**src/rtl/sound_sequencer.sv**
```systemverilog
`default_nettype none
// ============================================================================
// Module   : sound_sequencer
// Purpose  : Turns a one-cycle play_sound / sound_code request into a short
//            melody of square-wave notes separated by silent gaps, driving a
//            mono PWM audio pin and an amplifier enable. A new request always
//            preempts the melody in progress.
// Ports    : clk        - system clock
//            rstn       - asynchronous active-low reset
//            sound_code - melody selector, valid while play_sound is high
//            play_sound - one-cycle request pulse
//            audio_pwm  - square-wave audio output (registered)
//            audio_sd   - amplifier enable, high during notes and gaps
//            busy       - high while a melody is in progress
// Revision : 1.0 - initial release
// ============================================================================
module sound_sequencer #(
  parameter int CLK_HZ = 100_000_000,
  parameter int GAP_MS = 10
) (
  input  logic       clk,
  input  logic       rstn,
  input  logic [2:0] sound_code,
  input  logic       play_sound,
  output logic       audio_pwm,
  output logic       audio_sd,
  output logic       busy
);

  // Half-period in cycles for a given tone, never below one cycle.
  function automatic int half_of(input int clk_hz, input int freq_hz);
    int h;
    h = clk_hz / (2 * freq_hz);
    return (h < 1) ? 1 : h;
  endfunction

  localparam int MS     = CLK_HZ / 1000;
  // Duration counter is shared by notes and gaps, so size it for the longer.
  localparam int MAX_MS = (GAP_MS > 240) ? GAP_MS : 240;
  localparam int DUR_W  = $clog2(MAX_MS * MS + 1);
  // 220 Hz is the lowest tone, hence the longest half period.
  localparam int HALF_W = $clog2(half_of(CLK_HZ, 220) + 1);

  localparam logic [HALF_W-1:0] H_220  = HALF_W'(half_of(CLK_HZ, 220));
  localparam logic [HALF_W-1:0] H_523  = HALF_W'(half_of(CLK_HZ, 523));
  localparam logic [HALF_W-1:0] H_659  = HALF_W'(half_of(CLK_HZ, 659));
  localparam logic [HALF_W-1:0] H_784  = HALF_W'(half_of(CLK_HZ, 784));
  localparam logic [HALF_W-1:0] H_1047 = HALF_W'(half_of(CLK_HZ, 1047));
  localparam logic [HALF_W-1:0] H_1319 = HALF_W'(half_of(CLK_HZ, 1319));

  localparam logic [DUR_W-1:0] D_40    = DUR_W'(40 * MS);
  localparam logic [DUR_W-1:0] D_50    = DUR_W'(50 * MS);
  localparam logic [DUR_W-1:0] D_60    = DUR_W'(60 * MS);
  localparam logic [DUR_W-1:0] D_120   = DUR_W'(120 * MS);
  localparam logic [DUR_W-1:0] D_150   = DUR_W'(150 * MS);
  localparam logic [DUR_W-1:0] D_240   = DUR_W'(240 * MS);
  localparam logic [DUR_W-1:0] GAP_CYC = DUR_W'(GAP_MS * MS);

  typedef enum logic [1:0] {
    IDLE = 2'd0,
    TONE = 2'd1,
    GAP  = 2'd2
  } state_t;

  state_t              state_q, state_d;
  logic [2:0]          code_q, code_d;
  logic [1:0]          idx_q, idx_d;
  logic [HALF_W-1:0]   half_cnt_q, half_cnt_d;
  logic [DUR_W-1:0]    dur_cnt_q, dur_cnt_d;
  logic                pwm_q, pwm_d;
  logic                sd_q, sd_d;
  logic                busy_q, busy_d;

  logic [HALF_W-1:0]   cur_half;
  logic [DUR_W-1:0]    cur_dur;
  logic                cur_last;
  logic                code_valid;

  assign code_valid = (sound_code != 3'd0) && (sound_code <= 3'd4);

  // Melody ROM: half period, length and last-note flag for the current note.
  always_comb begin
    cur_half = H_1319;
    cur_dur  = D_50;
    cur_last = 1'b1;
    case ({code_q, idx_q})
      5'b001_00: begin cur_half = H_1319; cur_dur = D_50;  cur_last = 1'b1; end
      5'b010_00: begin cur_half = H_784;  cur_dur = D_40;  cur_last = 1'b0; end
      5'b010_01: begin cur_half = H_1047; cur_dur = D_60;  cur_last = 1'b1; end
      5'b011_00: begin cur_half = H_523;  cur_dur = D_120; cur_last = 1'b0; end
      5'b011_01: begin cur_half = H_659;  cur_dur = D_120; cur_last = 1'b0; end
      5'b011_10: begin cur_half = H_784;  cur_dur = D_120; cur_last = 1'b0; end
      5'b011_11: begin cur_half = H_1047; cur_dur = D_240; cur_last = 1'b1; end
      5'b100_00: begin cur_half = H_220;  cur_dur = D_150; cur_last = 1'b1; end
      default:   begin end
    endcase
  end

  always_comb begin
    state_d    = state_q;
    code_d     = code_q;
    idx_d      = idx_q;
    half_cnt_d = half_cnt_q;
    dur_cnt_d  = dur_cnt_q;
    pwm_d      = pwm_q;
    sd_d       = sd_q;
    busy_d     = busy_q;

    if (play_sound) begin
      // Any request discards the current melody; silent codes simply stop.
      half_cnt_d = '0;
      dur_cnt_d  = '0;
      idx_d      = 2'd0;
      pwm_d      = 1'b0;
      if (code_valid) begin
        state_d = TONE;
        code_d  = sound_code;
        sd_d    = 1'b1;
        busy_d  = 1'b1;
      end else begin
        state_d = IDLE;
        sd_d    = 1'b0;
        busy_d  = 1'b0;
      end
    end else begin
      case (state_q)
        TONE: begin
          if (dur_cnt_q == cur_dur - DUR_W'(1)) begin
            half_cnt_d = '0;
            dur_cnt_d  = '0;
            pwm_d      = 1'b0;
            if (cur_last) begin
              state_d = IDLE;
              sd_d    = 1'b0;
              busy_d  = 1'b0;
            end else begin
              state_d = GAP;
            end
          end else begin
            dur_cnt_d = dur_cnt_q + DUR_W'(1);
            if (half_cnt_q == cur_half - HALF_W'(1)) begin
              half_cnt_d = '0;
              pwm_d      = ~pwm_q;
            end else begin
              half_cnt_d = half_cnt_q + HALF_W'(1);
            end
          end
        end
        GAP: begin
          pwm_d = 1'b0;
          if (dur_cnt_q == GAP_CYC - DUR_W'(1)) begin
            state_d    = TONE;
            idx_d      = idx_q + 2'd1;
            dur_cnt_d  = '0;
            half_cnt_d = '0;
          end else begin
            dur_cnt_d = dur_cnt_q + DUR_W'(1);
          end
        end
        default: begin
          state_d    = IDLE;
          half_cnt_d = '0;
          dur_cnt_d  = '0;
          pwm_d      = 1'b0;
          sd_d       = 1'b0;
          busy_d     = 1'b0;
        end
      endcase
    end
  end

  always_ff @(posedge clk or negedge rstn) begin
    if (!rstn) begin
      state_q    <= IDLE;
      code_q     <= 3'd0;
      idx_q      <= 2'd0;
      half_cnt_q <= '0;
      dur_cnt_q  <= '0;
      pwm_q      <= 1'b0;
      sd_q       <= 1'b0;
      busy_q     <= 1'b0;
    end else begin
      state_q    <= state_d;
      code_q     <= code_d;
      idx_q      <= idx_d;
      half_cnt_q <= half_cnt_d;
      dur_cnt_q  <= dur_cnt_d;
      pwm_q      <= pwm_d;
      sd_q       <= sd_d;
      busy_q     <= busy_d;
    end
  end

  assign audio_pwm = pwm_q;
  assign audio_sd  = sd_q;
  assign busy      = busy_q;

endmodule
`default_nettype wire

```
**config.mk**
```make
export PLATFORM = asap7
export DESIGN_NAME = sound_sequencer
export DESIGN_NICKNAME = d
export VERILOG_FILES = /design/src/rtl/sound_sequencer.sv
export SDC_FILE = /design/constraint.sdc
export NUM_CORES = 1
export LEC_CHECK = 0
export BUFFER_PORTS_ARGS = -buffer_cell BUFx4_ASAP7_75t_R
export CORE_MARGIN = 1.2
export CORE_UTILIZATION = 37
export CORNER = TC
export CTS_BUF_LIST = BUFx8_ASAP7_75t_R
export CTS_CLUSTER_SIZE = 28
export DETAILED_ROUTE_END_ITERATION = 8
export GPL_TIMING_DRIVEN = 0
export PLACE_DENSITY = 0.52
export SKIP_LAST_GASP = 1
export SYNTH_ARGS = -nofsm -noshare
export SYNTH_HDL_FRONTEND = slang
export SYNTH_SLANG_ARGS = --single-unit
```
**constraint.sdc**
```tcl
# times in ps, capacitances in fF
create_clock -name clk -period 508 [get_ports clk]
set_clock_uncertainty 5 [all_clocks]
set_input_delay 25.4 -clock clk [delete_from_list [all_inputs] [get_ports clk]]
set_output_delay 25.4 -clock clk [all_outputs]
set_load 5 [all_outputs]
```
**asap7_excerpts/config.mk**
```make
# From asap7/config.mk (excerpt)
# A value set with ?= is a default, which the design's own settings replace.
export DONT_USE_CELLS          = *x1p*_ASAP7* *xp*_ASAP7*
export DONT_USE_CELLS          += SDF* ICG*
export MIN_ROUTING_LAYER       ?= M2
export MIN_CLK_ROUTING_LAYER   ?= M4
export MAX_ROUTING_LAYER       ?= M7
```
**asap7_excerpts/tech.lef**
```lef
# From asap7/lef/asap7_tech_1x_201209.lef (excerpt)
LAYER M1
  TYPE ROUTING ;
  DIRECTION VERTICAL ;
  PITCH 0.036 ;
  WIDTH 0.018 ;
END M1
LAYER M2
  TYPE ROUTING ;
  DIRECTION HORIZONTAL ;
  WIDTH 0.018 ;
  PITCH 0.045 0.036 ;
END M2
LAYER M3
  TYPE ROUTING ;
  DIRECTION VERTICAL ;
  PITCH 0.036 ;
  WIDTH 0.018 ;
END M3
LAYER M4
  TYPE ROUTING ;
  DIRECTION HORIZONTAL ;
  PITCH 0.048 ;
  WIDTH 0.024 ;
END M4
LAYER M5
  TYPE ROUTING ;
  DIRECTION VERTICAL ;
  PITCH 0.048 ;
  WIDTH 0.024 ;
END M5
LAYER M6
  TYPE ROUTING ;
  DIRECTION HORIZONTAL ;
  PITCH 0.064 ;
  WIDTH 0.032 ;
END M6
LAYER M7
  TYPE ROUTING ;
  DIRECTION VERTICAL ;
  PITCH 0.064 ;
  WIDTH 0.032 ;
  TYPE ROUTING ;
  DIRECTION VERTICAL ;
END M7
# From asap7/lef/asap7sc7p5t_28_R_1x_220121a.lef (excerpt)
SITE asap7sc7p5t
  CLASS CORE ;
  SIZE 0.054 BY 0.270 ;
END asap7sc7p5t
```
**asap7_excerpts/setRC.tcl**
```tcl
# From asap7/setRC.tcl (excerpt)
# kohm/um and fF/um, for estimates until the routed wires are extracted.
set_layer_rc -layer M2 -resistance 4.62311E-02 -capacitance 1.84542E-01
set_layer_rc -layer M3 -resistance 3.63251E-02 -capacitance 1.53955E-01
set_layer_rc -layer M4 -resistance 2.03083E-02 -capacitance 1.89434E-01
set_layer_rc -layer M5 -resistance 1.93005E-02 -capacitance 1.71593E-01
set_layer_rc -layer M6 -resistance 1.18619E-02 -capacitance 1.76146E-01
set_layer_rc -layer M7 -resistance 1.25311E-02 -capacitance 1.47030E-01
set_wire_rc -signal -resistance 3.23151E-02 -capacitance 1.73323E-01
set_wire_rc -clock -resistance 5.13971E-02 -capacitance 1.44549E-01
```
**asap7_excerpts/cells.lib**
```liberty
/* An excerpt, not the whole library; the values are those that the flow read. Cells: for some kinds
   of gate, the type with the most instances after synthesis (run 1). Some cells of the worst setup
   path after synthesis (run 1) are included. Delay tables are given for some arcs of that path, cut
   to the rows and columns near its slews and loads. Where several tables fit an arc's edges, the
   slowest sets its delay; tables that set no delay on this path are left out. All files have the
   units and conditions of the first. Other cells, attributes and tables are omitted. */
/* asap7/lib/NLDM/asap7sc7p5t_INVBUF_RVT_TT_nldm_220122.lib.gz */
library (asap7sc7p5t_INVBUF_RVT_TT_nldm_211120) {
  delay_model : table_lookup;
  capacitive_load_unit (1,ff);
  leakage_power_unit : "1pW";
  time_unit : "1ps";
  voltage_unit : "1V";
  nom_temperature : 25;
  nom_voltage : 0.7;
  operating_conditions (PVT_0P7V_25C) {
    process : 1;
    temperature : 25;
    voltage : 0.7;
  }
  lu_table_template (delay_template_7x7_x1) {
    variable_1 : input_net_transition;
    variable_2 : total_output_net_capacitance;
  }
  cell (BUFx2_ASAP7_75t_R) {
    area : 0.0729;
    pin (Y) {
      direction : output;
      function : "A";
      max_capacitance : 92.16;
      timing () {
        related_pin : "A";
        timing_sense : positive_unate;
        timing_type : combinational;
        cell_fall (delay_template_7x7_x1) {
          index_1 ("5, 10, 20");
          index_2 ("5.76, 11.52");
          values ( \
            "26.7805, 36.4587", \
            "28.4881, 38.1668", \
            "32.0155, 41.7962" \
          );
        }
      }
    }
    pin (A) {
      direction : input;
      capacitance : 0.534279;
      rise_capacitance : 0.534279;
      fall_capacitance : 0.53423;
    }
  }
  cell (INVx1_ASAP7_75t_R) {
    area : 0.04374;
    leakage_power () {
      value : 51.1588;
    }
    pin (Y) {
      direction : output;
      function : "!A";
      max_capacitance : 46.08;
    }
    pin (A) {
      direction : input;
      capacitance : 0.619928;
      rise_capacitance : 0.619928;
      fall_capacitance : 0.619647;
    }
  }
}
/* asap7/lib/NLDM/asap7sc7p5t_SEQ_RVT_TT_nldm_220123.lib */
library (asap7sc7p5t_SEQ_RVT_TT_nldm_220123) {
  lu_table_template (delay_template_7x7) {
    variable_1 : input_net_transition;
    variable_2 : total_output_net_capacitance;
  }
  cell (DFFASRHQNx1_ASAP7_75t_R) {
    area : 0.37908;
    leakage_power () {
      value : 288.555;
    }
    pin (QN) {
      direction : output;
      function : "IQN";
      max_capacitance : 46.08;
      timing () {
        related_pin : "CLK";
        timing_sense : non_unate;
        timing_type : rising_edge;
        cell_fall (delay_template_7x7) {
          index_1 ("5, 10, 20");
          index_2 ("1.44, 2.88, 5.76, 11.52");
          values ( \
            "58.133, 67.2161, 80.6453, 102.26", \
            "59.8579, 68.9454, 82.3745, 103.994", \
            "63.2169, 72.3062, 85.7377, 107.359" \
          );
        }
      }
    }
    pin (CLK) {
      direction : input;
      capacitance : 0.462899;
      rise_capacitance : 0.462899;
      fall_capacitance : 0.461096;
    }
    pin (D) {
      direction : input;
      capacitance : 0.561679;
      rise_capacitance : 0.561679;
      fall_capacitance : 0.558755;
    }
    pin (RESETN) {
      direction : input;
      capacitance : 0.73979;
      rise_capacitance : 0.73979;
      fall_capacitance : 0.737324;
    }
    pin (SETN) {
      direction : input;
      capacitance : 1.07945;
      rise_capacitance : 1.07724;
      fall_capacitance : 1.07945;
    }
    ff (IQN,IQNN) {
      clear : "!SETN";
      clocked_on : "CLK";
      next_state : "!D";
      preset : "!RESETN";
    }
  }
}
/* asap7/lib/NLDM/asap7sc7p5t_SIMPLE_RVT_TT_nldm_211120.lib.gz */
library (asap7sc7p5t_SIMPLE_RVT_TT_nldm_211120) {
  lu_table_template (delay_template_7x7_x1) {
    variable_1 : input_net_transition;
    variable_2 : total_output_net_capacitance;
  }
  cell (AND3x1_ASAP7_75t_R) {
    area : 0.08748;
    leakage_power () {
      value : 100.76;
    }
    pin (Y) {
      direction : output;
      function : "(A * B * C)";
      max_capacitance : 46.08;
    }
    pin (A) {
      direction : input;
      capacitance : 0.589755;
      rise_capacitance : 0.589102;
      fall_capacitance : 0.589755;
    }
    pin (B) {
      direction : input;
      capacitance : 0.553015;
      rise_capacitance : 0.553015;
      fall_capacitance : 0.541101;
    }
    pin (C) {
      direction : input;
      capacitance : 0.55229;
      rise_capacitance : 0.55229;
      fall_capacitance : 0.539277;
    }
  }
  cell (NAND2x1_ASAP7_75t_R) {
    area : 0.08748;
    leakage_power () {
      value : 91.2355;
    }
    pin (Y) {
      direction : output;
      function : "(!A) + (!B)";
      max_capacitance : 46.08;
    }
    pin (A) {
      direction : input;
      capacitance : 0.990183;
      rise_capacitance : 0.990183;
      fall_capacitance : 0.953971;
    }
    pin (B) {
      direction : input;
      capacitance : 0.990331;
      rise_capacitance : 0.988843;
      fall_capacitance : 0.990331;
    }
  }
  cell (OR3x1_ASAP7_75t_R) {
    area : 0.08748;
    pin (Y) {
      direction : output;
      function : "(A) + (B) + (C)";
      max_capacitance : 46.08;
      timing () {
        related_pin : "C";
        timing_sense : positive_unate;
        timing_type : combinational;
        cell_fall (delay_template_7x7_x1) {
          index_1 ("10, 20, 40");
          index_2 ("1.44, 2.88, 5.76");
          values ( \
            "32.6708, 38.621, 48.8835", \
            "34.7543, 40.6799, 50.9759", \
            "38.4776, 44.4442, 54.7112" \
          );
        }
      }
    }
    pin (A) {
      direction : input;
      capacitance : 0.591509;
      rise_capacitance : 0.591509;
      fall_capacitance : 0.589412;
    }
    pin (B) {
      direction : input;
      capacitance : 0.553062;
      rise_capacitance : 0.541743;
      fall_capacitance : 0.553062;
    }
    pin (C) {
      direction : input;
      capacitance : 0.553348;
      rise_capacitance : 0.540973;
      fall_capacitance : 0.553348;
    }
  }
  cell (XOR2x2_ASAP7_75t_R) {
    area : 0.16038;
    pin (Y) {
      direction : output;
      function : "(A * !B) + (!A * B)";
      max_capacitance : 92.16;
      timing () {
        related_pin : "B";
        timing_sense : negative_unate;
        timing_type : combinational;
        when : "A";
        cell_rise (delay_template_7x7_x1) {
          index_1 ("5, 10, 20");
          index_2 ("1.44, 2.88");
          values ( \
            "32.5345, 36.3248", \
            "34.2749, 38.0655", \
            "37.7394, 41.5295" \
          );
        }
      }
    }
    pin (A) {
      direction : input;
      capacitance : 0.920837;
      rise_capacitance : 0.839147;
      fall_capacitance : 0.920837;
    }
    pin (B) {
      direction : input;
      capacitance : 0.972031;
      rise_capacitance : 0.972031;
      fall_capacitance : 0.964337;
    }
  }
}
```
Use of the excerpt's cells after synthesis (run 1)
{"cell_type": "DFFASRHQNx1", "n": 52, "area_um2": 19.712}
{"cell_type": "AND3x1", "n": 38, "area_um2": 3.324}
{"cell_type": "NAND2x1", "n": 34, "area_um2": 2.974}
{"cell_type": "INVx1", "n": 26, "area_um2": 1.137}
{"cell_type": "OR3x1", "n": 20, "area_um2": 1.750}
{"cell_type": "XOR2x2", "n": 11, "area_um2": 1.764}
{"cell_type": "BUFx2", "n": 10, "area_um2": 0.729}
{"cell_type": "types not in the excerpt (24)", "n": 159, "area_um2": 17.175}
{"cell_type": "all cells", "n": 350, "area_um2": 48.566}

Cell delays on the worst setup path before layout (run 1)
No wires, ideal clock.
{"block": "synth_launch", "path_kind": "flip-flop to flip-flop", "launch_clk_at_ps": 0.0}
{"cell_type": "DFFASRHQNx1", "arc": "CLK->QN", "edge_in_out": "rise->fall", "input_transition_ps": 0.0, "fanout": 5, "output_load_fF": 3.45, "arc_delay_ps": 68.1}
{"cell_type": "OR5x1", "arc": "E->Y", "edge_in_out": "fall->fall", "input_transition_ps": 41.8, "fanout": 4, "output_load_fF": 2.57, "arc_delay_ps": 62.1}
{"cell_type": "OR2x2", "arc": "B->Y", "edge_in_out": "fall->fall", "input_transition_ps": 29.5, "fanout": 6, "output_load_fF": 4.07, "arc_delay_ps": 35.9}
{"cell_type": "OR5x1", "arc": "A->Y", "edge_in_out": "fall->fall", "input_transition_ps": 20.2, "fanout": 6, "output_load_fF": 4.16, "arc_delay_ps": 56.8}
{"cell_type": "AO21x1", "arc": "A2->Y", "edge_in_out": "fall->fall", "input_transition_ps": 39.8, "fanout": 2, "output_load_fF": 1.10, "arc_delay_ps": 29.9}
{"cell_type": "BUFx2", "arc": "A->Y", "edge_in_out": "fall->fall", "input_transition_ps": 13.1, "fanout": 10, "output_load_fF": 7.06, "arc_delay_ps": 31.8}
{"cell_type": "OR3x1", "arc": "C->Y", "edge_in_out": "fall->fall", "input_transition_ps": 27.9, "fanout": 3, "output_load_fF": 2.05, "arc_delay_ps": 38.7}
{"cell_type": "OR2x2", "arc": "B->Y", "edge_in_out": "fall->fall", "input_transition_ps": 21.4, "fanout": 3, "output_load_fF": 2.46, "arc_delay_ps": 30.2}
{"cell_type": "XOR2x2", "arc": "B->Y", "edge_in_out": "fall->rise", "input_transition_ps": 15.2, "fanout": 1, "output_load_fF": 0.53, "arc_delay_ps": 33.7}
{"cell_type": "AND2x2", "arc": "B->Y", "edge_in_out": "rise->rise", "input_transition_ps": 9.4, "fanout": 1, "output_load_fF": 0.56, "arc_delay_ps": 18.6}
{"block": "synth_path_end", "t_arrival_ps": 405.8, "t_required_ps": 484.2, "setup_slack_ps": 78.4}

==> summary.txt, run 1 <==
Yosys
  – Post-synth top area cell: DFFASRHQNx1
  – Cell variety after synth: 31
  – Asr flop ratio synth: 1.000
  – Synth Register Bits: 52
  – Main synth FF type: DFFASRHQNx1
  – Share of Yosys cell area claimed by the top area cell type: 0.4059
  – Most numerous cell in the Yosys netlist: DFFASRHQNx1
  – Commonest cells post-synth: DFFASRHQNx1 (52), AND3x1 (38), NAND2x1 (34), INVx1 (26)
  – Mapped cell area: 48.57 um2
  – Syn. warnings: 1
  – Post-synthesis sequential area ratio: 0.4059
  – Synth Instances: 350
  – Avg Inst Size Synth: 0.1388 um2
  – Synth top area cells: DFFASRHQNx1 (41%), AND3x1 (6.8%), NAND2x1 (6.1%)

Finish
  – Nets: 427
  – Share of cells above drive strength 1: 0.2583
  – Multi-input gate area: 26.54 um2
  – Register area: 19.71 um2
  – Area Growth Syn to Fin: 14.62%
  – Filler cell count: 685
  – Antenna diodes: 0
  – Post-layout util: 0.4413

Drt
  – DR vias/cell: 6.710
  – 1st-iter DRT viols: 67
  – Routed length per instance: 1.865 um
  – Post-route ant nets: 0
  – Vias: 3382
  – DRC violation count after routing: 0
  – Post-Route WL: 940 um
  – First drt pass iteration count: 3

Place
  – Placer congestion estimate: 0.5452
  – Dpl ws: 49.52 ps
  – Post-DP HPWL: 702.3 um
  – PortBufs: 8

Power
  – Total Power: 0.2109 mW
  – Leak: 40.35 nW
  – Peak VDD IR: 0.001581 V
  – PD cells: 3789 nW/um2

Timing
  – Final Hold Fails: 0
  – Max_slew headroom: 0.6031
  – Setup WS post-layout: 41.38 ps
  – Max Transition Viols Final: 0
  – Fmax: 2143 MHz
  – Unrepaired setup endpoints after global routing: false
  – Tmin final: 466.6 ps
  – Crit share post-route: 0.9185
  – Worst Max-Slew Pin Slew: 127.0 ps
  – Sum Neg Setup Slack: 0 ps
  – Hold Worst Slack: 5.072 ps
  – Final setup viols: 0

Critical path
  – CP Data Required Time: 537 ps
  – Critical Path Source Type: flip-flop
  – Crit-path max FO: 10
  – CP arrival: 496 ps
  – Worst setup path class: reg -> reg
  – Worst Setup End Kind: flip-flop

Floorplanning
  – Total core area: 126.1 um2
  – Std cell rows: 41
  – Boundary pin count: 9
  – Die area: 192.0 um2
  – Die height: 13.86 um
  – Die span in x: 13.86 um
  – Initial Util: 0.3850

GRT
  – Global Route Usage Sum: 0.06164
  – First-pass GRT wire length: 1536 um
  – Number of global-route vias before repair: 3128
  – GRT Residual Overflow: 0
  – Largest net degree at the start of global routing: 53

Clock network
  – CTS sink count: 52
  – CTS tree: built
  – CTS buffer count: 5
  – Clk pin slew, worst setup/hold paths: 18 ps
  – Clock Latency Late Sink: 51 ps
  – H-Tree Depth: 2
  – Clock Tree Buf Depth: 2
  – Root Driver: BUFx8

Outcome
  – Status: complete, no violations

Flow run
  – Max cap viols: 0

Worst hold path
  – Worst hold path class: in -> reg
timing repair:
action                    CTS  global route
hold buffers                5             0
resized for setup           0             0
hold endpoints to repair   56             0
setup buffers               0             0
final cells by class:
class | instances | share of cell area
clock buffer | 7 | 0.02200
sequential | 52 | 0.3541
inverter | 26 | 0.02043
multi-input combinational | 257 | 0.4767
timing repair buffer | 13 | 0.02122
tap | 82 | 0.04295
buffer | 14 | 0.02043
tie | 52 | 0.04086
clock inverter | 1 | 0.001310
final timing paths:
path / from / endpoint / slack, ps / cells past startpoint
min in group asynchronous: rstn / dur_cnt_q[12]$_DFF_PN0_ / 6 / 2
worst max-delay path: dur_cnt_q[0]$_DFF_PN0_ / half_cnt_q[7]$_DFFE_PN0P_ / 41 / 9
worst min-delay path: play_sound / idx_q[0]$_DFFE_PN0P_ / 5 / 3
worst min register to register: dur_cnt_q[4]$_DFF_PN0_ / dur_cnt_q[4]$_DFF_PN0_ / 66 / 2
worst max register to register: dur_cnt_q[0]$_DFF_PN0_ / half_cnt_q[7]$_DFFE_PN0P_ / 41 / 9
max in group asynchronous: rstn / half_cnt_q[1]$_DFFE_PN0P_ / 457 / 2
state kept, by name, summed over array words and instances, names as in the netlist:
register	count
state_q	2
idx_q	2
busy	1
half_cnt_q	18
code_q	3
audio_pwm	1
dur_cnt_q	25
metrics by stage:
step | area (um2) | cells
after floorplan | 50.80 | 401
after global placement | 54.00 | 491
after detailed placement | 54.00 | 491
after CTS | 55.67 | 504
after global routing | 55.67 | 504
final | 55.67 | 504
metal layers:
metal  up-vias  global-route usage  routed length [um]  share of wire
M1        1312                   -                   -              -
M4          14             0.01634                  37          0.039
M2        1952              0.1401                 396           0.42
M3         104              0.1296                 489           0.52
M6           0                   0                   0              0
M5           0             0.01365                  16          0.017
M7           -                   0                   0              0
logic make-up after synthesis:
family | synth area share
other | 0.0009006
AND/OR/NAND/NOR | 0.3233
flip-flops | 0.4059
AO/OA/AOI/OAI | 0.1468
XOR/XNOR | 0.07625
buffers and inverters | 0.04683
layout by cell type, fill, tap and decap left out:
cell and n:
AND4x1 7, AOI21x1 3, OA211x2 7, BUFx4 8, AOI211x1 2, OAI21x1 20
AND2x2 17, INVx1 26, OR2x2 18, XNOR2x2 11, AO22x1 1, BUFx3 3
INVx3 1, NOR3x1 2, OR4x1 8, AO31x2 1, NAND2x1 34, XOR2x2 11
DFFASRHQNx1 52, BUFx6f 1, AND5x1 6, AND3x1 38, OA21x2 8, OAI22x1 1
AO21x1 14, XNOR2x1 1, OA22x2 1, AO32x1 5, OR3x1 20, BUFx2 15
TIEHIx1 52, BUFx8 7, OR5x1 7, NOR2x1 14
where the power goes:
part | internal (mW) | total (mW) | switching, mW
Combinational | 0.0220 | 0.0504 | 0.0284
Clock | 0.0476 | 0.0870 | 0.0394
Sequential | 0.0714 | 0.0734 | 0.00200
worst max-delay path: stages (launching register included):
cell and delay [ps]:
DFFASRHQNx1 77, OR5x1 65, OR2x2 39, OR5x1 64
AO21x1 34, BUFx2 35, OR3x1 41, OR2x2 32
XOR2x2 35, AND2x2 19
Note: power is estimated with default switching activity, not from simulation.
==> run 2, diff against run 1 <==
- CORE_UTILIZATION: 37 -> 39
- PLACE_DENSITY: 0.52 -> 0.54
==> run 2 against run 1 <==
  * First-iteration DRC count up 3.0%
  * Critical path depth stayed put
  * Worst setup slack got worse by 0.073 ps
  * Die area fell by 4.2%
  * Core utilization grew 2.3 points
  * Sequential power barely moved
  * Clock-buffer cell count is 1 lower
  * Critical path type unchanged
==> summary.txt, run 2 (same netlist as run 1, synthesis figures left out) <==
Outcome
  – Status: complete, no violations

GRT
  – First-pass GRT wire length: 1535 um (about the same)
  – Number of global-route vias before repair: 3104 (-0.77%)
  – Global Route Usage Sum: 0.06583 (+0.004187)
  – GRT Residual Overflow: 0 (unchanged)
  – Largest net degree at the start of global routing: 53 (unchanged)

Floorplanning
  – Boundary pin count: 9 (unchanged)
  – Die span in x: 13.56 um (-2.1%)
  – Total core area: 119.6 um2 (-5.2%)
  – Die height: 13.56 um (-2.1%)
  – Initial Util: 0.4062 (+0.02118)
  – Std cell rows: 40 (-2.4%)
  – Die area: 183.8 um2 (-4.2%)

Clock network
  – Root Driver: BUFx8
  – Clk pin slew, worst setup/hold paths: 19 ps (about the same)
  – Post-CTS setup buffer count: 0 (unchanged)
  – Clock Tree Buf Depth: 2 (unchanged)
  – H-Tree Depth: 2 (unchanged)
  – CTS tree: built
  – CTS sink count: 52 (unchanged)
  – CTS buffer count: 5 (unchanged)
  – Clock Latency Late Sink: 51 ps (about the same)

Drt
  – Vias: 3434 (+1.5%)
  – 1st-iter DRT viols: 69 (+3.0%)
  – Post-Route WL: 944 um (+0.43%)
  – Routed length per instance: 1.880 um (+0.83%)
  – First drt pass iteration count: 3 (unchanged)
  – Post-route ant nets: 0 (unchanged)
  – DRC violation count after routing: 0 (unchanged)
  – DR vias/cell: 6.841 (+1.9%)

Critical path
  – Critical Path Source Type: flip-flop
  – RR Startpoint: dur_cnt_q[0]$_DFF_PN0_
  – CP Data Required Time: 538 ps (about the same)
  – CP arrival: 496 ps (about the same)
  – Worst Setup End Kind: flip-flop
  – Crit-path max FO: 10 (unchanged)
  – Crit. Startpoint: dur_cnt_q[0]$_DFF_PN0_
  – Worst setup path class: reg -> reg

Timing
  – Final Hold Fails: 0 (unchanged)
  – Max_slew headroom: 0.6010 (-0.002116)
  – Sum Neg Setup Slack: 0 ps (unchanged)
  – Setup WS post-layout: 41.31 ps (-0.07250 ps)
  – Tmin final: 466.7 ps (+0.07250 ps)
  – Final setup viols: 0 (unchanged)
  – Unrepaired setup endpoints after global routing: false
  – Hold Worst Slack: 3.817 ps (-1.255 ps)
  – Worst Max-Slew Pin Slew: 127.7 ps (+0.6769 ps)
  – Fmax: 2143 MHz (about the same)
  – Max Transition Viols Final: 0 (unchanged)
  – Crit share post-route: 0.9187 (about the same)

Worst hold path
  – Worst hold path class: in -> reg
  – Worst hold start: play_sound

Finish
  – Share of cells above drive strength 1: 0.2583 (unchanged)
  – Largest registers: dur_cnt_q: 25 flops, half_cnt_q: 18 flops, code_q: 3 flops
  – Most frequent cells in the layout: DFFASRHQNx1 (52), TIEHIx1 (52), AND3x1 (38), NAND2x1 (34), INVx1 (26)
  – Largest register FFs: 25 (unchanged)
  – Reg with most FFs: dur_cnt_q
  – Antenna diodes: 0 (unchanged)
  – Nets: 427 (unchanged)
  – Area Growth Syn to Fin: 14.23%

Place
  – Dpl ws: 48.17 ps (-1.353 ps)
  – Post-DP HPWL: 697.1 um (-0.74%)
  – Placer congestion estimate: 0.5561 (+2.0%)
  – PortBufs: 8 (unchanged)

Flow run
  – Max cap viols: 0 (unchanged)

Power
  – Total Power: 0.2053 mW (-2.7%)
  – Leak: 40.14 nW (-0.53%)
  – PD cells: 3700 nW/um2 (-2.3%)
  – Peak VDD IR: 0.002368 V (+50%)
run 2: area by class of cell:
class / instances / area (um2)
Buffer: 14 / 1.137
Clock buffer: 6 / 1.050
Clock inverter: 2 / 0.1166
Fill cell: 646 / 64.08
Inverter: 26 / 1.137
Multi-Input combinational cell: 257 / 26.54
Sequential cell: 52 / 19.71
Tap cell: 80 / 2.333
Tie cell: 52 / 2.274
Timing Repair Buffer: 13 / 1.181
run 2: stage by stage:
| step | cell area (um2) | util | cells |
|---|---|---|---|
| 2_1_floorplan | 50.80 | - | 401 |
| 3_3_place_gp | 53.95 | 0.4512 | 489 |
| 3_5_place_dp | 53.95 | 0.4512 | 489 |
| 4_1_cts | 55.48 | 0.4640 | 502 |
| 5_1_grt | 55.48 | 0.4640 | 502 |
| 6_report | 55.48 | 0.4640 | 502 |
run 2: repair_timing:
action,CTS,global route
hold buffers,5,0
endpoints found under the hold margin,56,0
gates resized for setup,0,0
run 2: power by group:
part           switching [mW]  total [mW]  internal (mW)  leakage, nW
combinational          0.0285      0.0505         0.0220         31.1
sequential            0.00202      0.0734         0.0714         7.47
clock                  0.0401      0.0813         0.0413         1.53
total                  0.0706       0.205          0.135         40.1
run 2: final timing paths:
check / end / slack (ps) / cells after the start
worst max-delay path: half_cnt_q[7]$_DFFE_PN0P_ / 41 / 9
worst min-delay path: idx_q[0]$_DFFE_PN0P_ / 4 / 3
worst max register to register: half_cnt_q[7]$_DFFE_PN0P_ / 41 / 9
worst min register to register: dur_cnt_q[4]$_DFF_PN0_ / 67 / 2
max in group asynchronous: audio_pwm$_DFFE_PN0P_ / 458 / 2
min in group asynchronous: dur_cnt_q[13]$_DFF_PN0_ / 7 / 2
run 2: worst max-delay path, stage by stage (launching register included):
cell and delay, ps:
DFFASRHQNx1 77, OR5x1 66, OR2x2 39, OR5x1 64
AO21x1 35, BUFx2 35, OR3x1 41, OR2x2 32
XOR2x2 35, AND2x2 19
run 2: metal layers:
metal / global-route usage / wire, um / share of wire / vias to the layer above
M4: 0.01815 / 44 / 0.047 / 15
M2: 0.1513 / 392 / 0.42 / 1992
M1: - / - / - / 1313
M5: 0.01621 / 18 / 0.019 / 0
M7: 0 / 0 / 0 / -
M6: 0 / 0 / 0 / 0
M3: 0.1347 / 488 / 0.52 / 114
==> run 3, diff against run 2 <==
- ABC_AREA: default -> 1
- BUFFER_PORTS_ARGS: -buffer_cell BUFx4_ASAP7_75t_R -> -buffer_cell BUFx2_ASAP7_75t_R
==> run 3 against run 2 <==
  * Sequential share of layout area is 8.0 points lower
  * Final cell count is 29% higher
  * Critical path depth is 5 higher
  * Sequential cell count stayed put
  * First-iteration DRC count is 22% higher
  * Area after synthesis is 33% higher
  * Clock power is 0.7% lower
  * Global-route usage is 0.20 points higher
  * Die area is 27% higher
  * Critical path type unchanged
  * Largest cell class unchanged
  * Largest power group is now combinational cells
==> summary.txt, run 3 <==
Timing
  – Final Hold Fails: 0 (unchanged)
  – Fmax: 2319 MHz (+8.2%)
  – Sum Neg Setup Slack: 0 ps (unchanged)
  – Crit share post-route: 0.8488 (-0.06989)
  – Final setup viols: 0 (unchanged)
  – Unrepaired setup endpoints after global routing: false
  – Worst Max-Slew Pin Slew: 238.2 ps (+110.5 ps)
  – Tmin final: 431.2 ps (-35.50 ps)
  – Setup WS post-layout: 76.81 ps (+35.50 ps)
  – Max_slew headroom: 0.2556 (-0.3454)
  – Max Transition Viols Final: 0 (unchanged)

Finish
  – Post-layout util: 0.4402 (-0.02386)
  – Layout Cells excl Fill: 650 (+29%)
  – Most frequent cells in the layout: INVx1 (64), NAND2x1 (59), DFFASRHQNx1 (52), TIEHIx1 (52), NOR2x1 (46)
  – Leading cell type in the layout, fill and taps excluded: INVx1
  – Reg with most FFs: dur_cnt_q
  – Antenna diodes: 0 (unchanged)
  – Area Growth Syn to Fin: 10.95%
  – Largest registers: dur_cnt_q: 25 flops, half_cnt_q: 18 flops, code_q: 3 flops
  – Share of cells above drive strength 1: 0.2212 (-0.03707)
  – Nets: 561 (+31%)
  – Finished Cell Area: 71.49 um2 (+29%)
  – Largest register FFs: 25 (unchanged)

Critical path
  – CP top delay family: simple AND/OR/NAND/NOR gates
  – Cell mode on critical path: NOR2x1
  – Critical Path Source Type: flip-flop
  – Crit-path cells: INVx2 -> NOR2x1 -> INVx1 -> NOR2x1 -> NOR3x1 -> NOR2x1 -> NAND2x1 -> NOR3x1 -> NAND2x1 -> OAI21x1 -> INVx3 -> NAND3x2 -> BUFx12f -> AOI21x1
  – Worst R2R Path Depth: 14 (+5)
  – WP depth: 14 (+5)
  – Worst Setup End Kind: flip-flop
  – Buf+Inv Stages, Crit Path: 4 (+3)
  – RR Startpoint: code_q[1]$_DFFE_PN0P_
  – Crit path to: half_cnt_q[2]$_DFFE_PN0P_
  – R2R setup slack: 77 ps (+36 ps)
  – CP arrival: 459 ps (-37 ps)
  – Crit-path max FO: 10 (unchanged)
  – Crit-path max cell delay: 90 ps (+13 ps)
  – R2R Path End: half_cnt_q[2]$_DFFE_PN0P_
  – CP max stage cell: DFFASRHQNx1
  – CP Data Required Time: 536 ps (about the same)
  – Crit. Startpoint: code_q[1]$_DFFE_PN0P_
  – Worst setup path class: reg -> reg

Place
  – Dpl cells: 637 (+30%)
  – Dpl ws: 76.56 ps (+28.39 ps)
  – Placed Instance Area: 69.98 um2 (+30%)
  – PortBufs: 8 (unchanged)
  – Placer congestion estimate: 0.5631 (+1.3%)
  – Post-DP HPWL: 972.3 um (+39%)

Clock network
  – Clock Latency Late Sink: 52 ps (about the same)
  – Clk pin slew, worst setup/hold paths: 18 ps (about the same)
  – CTS tree: built
  – Clock Tree Buf Depth: 2 (unchanged)
  – CTS buffer count: 5 (unchanged)
  – H-Tree Depth: 2 (unchanged)
  – Root Driver: BUFx8
  – CTS sink count: 52 (unchanged)
  – Post-CTS setup buffer count: 0 (unchanged)

Yosys
  – Commonest cells post-synth: INVx1 (62), NAND2x1 (59), DFFASRHQNx1 (52), NOR2x1 (46), XOR2x2 (41)
  – Mapped cell area: 64.43 um2 (+33%)
  – Post-synthesis sequential area ratio: 0.3060 (-0.09993)
  – Synth top area cells: DFFASRHQNx1 (31%), XOR2x2 (10%), NAND2x1 (8.0%)
  – Syn. warnings: 1 (unchanged)
  – Main synth FF type: DFFASRHQNx1
  – Post-synth top area cell: DFFASRHQNx1
  – Cell variety after synth: 36 (+16%)
  – Asr flop ratio synth: 1.000 (unchanged)
  – Avg Inst Size Synth: 0.1331 um2 (-4.1%)
  – Share of Yosys cell area claimed by the top area cell type: 0.3060 (-0.09993)
  – Most numerous cell in the Yosys netlist: INVx1
  – Synth Register Bits: 52 (unchanged)
  – Synth Instances: 484 (+38%)

Drt
  – DRC violation count after routing: 0 (unchanged)
  – DR vias/cell: 6.431 (-6.0%)
  – Post-Route WL: 1230 um (+30%)
  – 1st-iter DRT viols: 84 (+22%)
  – Routed length per instance: 1.892 um (+0.63%)
  – Vias: 4180 (+22%)
  – Post-route ant nets: 0 (unchanged)
  – First drt pass iteration count: 4 (+1)

Floorplanning
  – Boundary pin count: 9 (unchanged)
  – Die height: 15.25 um (+12%)
  – Die span in x: 15.25 um (+12%)
  – Initial Util: 0.3967 (-0.009506)
  – Std cell rows: 47 (+18%)
  – Total core area: 162.4 um2 (+36%)
  – Die area: 232.7 um2 (+27%)

Flow run
  – Max cap viols: 0 (unchanged)

Power
  – Peak VDD IR: 0.001631 V (-31%)
  – PD cells: 3659 nW/um2 (-1.1%)
  – Leak: 53.30 nW (+33%)

GRT
  – Largest net degree at the start of global routing: 53 (unchanged)
  – GRT Residual Overflow: 0 (unchanged)
  – Number of global-route vias before repair: 3861 (+24%)
  – First-pass GRT wire length: 1981 um (+29%)
  – Global Route Usage Sum: 0.06782 (+0.001989)

Worst hold path
  – Worst hold start: sound_code[2]
  – Worst hold path class: in -> reg

Outcome
  – Status: complete, no violations
-- run 3: changes by cell type after synthesis, sizes merged, moves of 26 or more --
cell / change
INV: +41
XOR2: +32
NOR2: +37
AOI21: +29
NAND2: +35
NAND3: +26
-- run 3: worst min-delay path by stage --
stage	endpoint	slack [ps]	depth (start not counted)
detailed placement	dur_cnt_q[17]$_DFF_PN0_	42	2
global route	code_q[2]$_DFFE_PN0P_	9	3
global placement	dur_cnt_q[17]$_DFF_PN0_	41	2
finish	code_q[2]$_DFFE_PN0P_	11	3
CTS	code_q[2]$_DFFE_PN0P_	10	3
floorplan	audio_pwm$_DFFE_PN0P_	-0.8	0
-- run 3: cell type report --
type                       instances  area (um2)
inverter                          67       3.062
buffer                            14       1.691
multi-input combinational        350       39.92
timing repair buffer              13      0.9477
fill                             882       90.92
clock buffer                       6       1.050
tap                               94       2.741
tie                               52       2.274
sequential                        52       19.71
clock inverter                     2     0.08748
-- run 3: report_power, final --
group          leakage, nW  internal [mW]  switching [mW]  total, mW
Sequential            7.51         0.0742         0.00428     0.0785
Combinational         44.3         0.0377          0.0647      0.102
Clock                 1.48         0.0410          0.0397     0.0807
Total                 53.3          0.153           0.109      0.262
-- run 3: logic make-up after synthesis --
kind of cell           share of synthesized area
other                                  0.0006789
flip-flops                                0.3060
AO/OA/AOI/OAI                             0.1500
buffers and inverters                    0.07377
XOR/XNOR                                  0.1125
AND/OR/NAND/NOR                           0.3571
-- run 3: metrics by stage --
step	hold WS, ps	power (mW)
after detailed placement	42.36	0.1827
final	10.68	0.2616
after floorplan	-0.7627	0.1701
after global placement	41.49	0.1823
after CTS	9.605	0.2655
after global routing	8.986	0.2740
-- run 3: tightest hold or removal path: cells and delay by family --
kind | cells | cell delay, ps
buf+inv | 2 | 35
compound gates | 1 | 21
-- run 3: layer usage --
metal / GRT usage / up-vias / routed length (um)
M1: - / 1642 / -
M2: 0.1690 / 2430 / 578
M3: 0.1313 / 99 / 583
M4: 0.01643 / 9 / 53
M5: 0.01267 / 0 / 14
M6: 0 / 0 / 0
M7: 0 / - / 0
-- run 3: timing repair --
item,CTS,global route
hold buffers,5,0
gates resized for setup,0,0
endpoints found under the hold margin,4,0
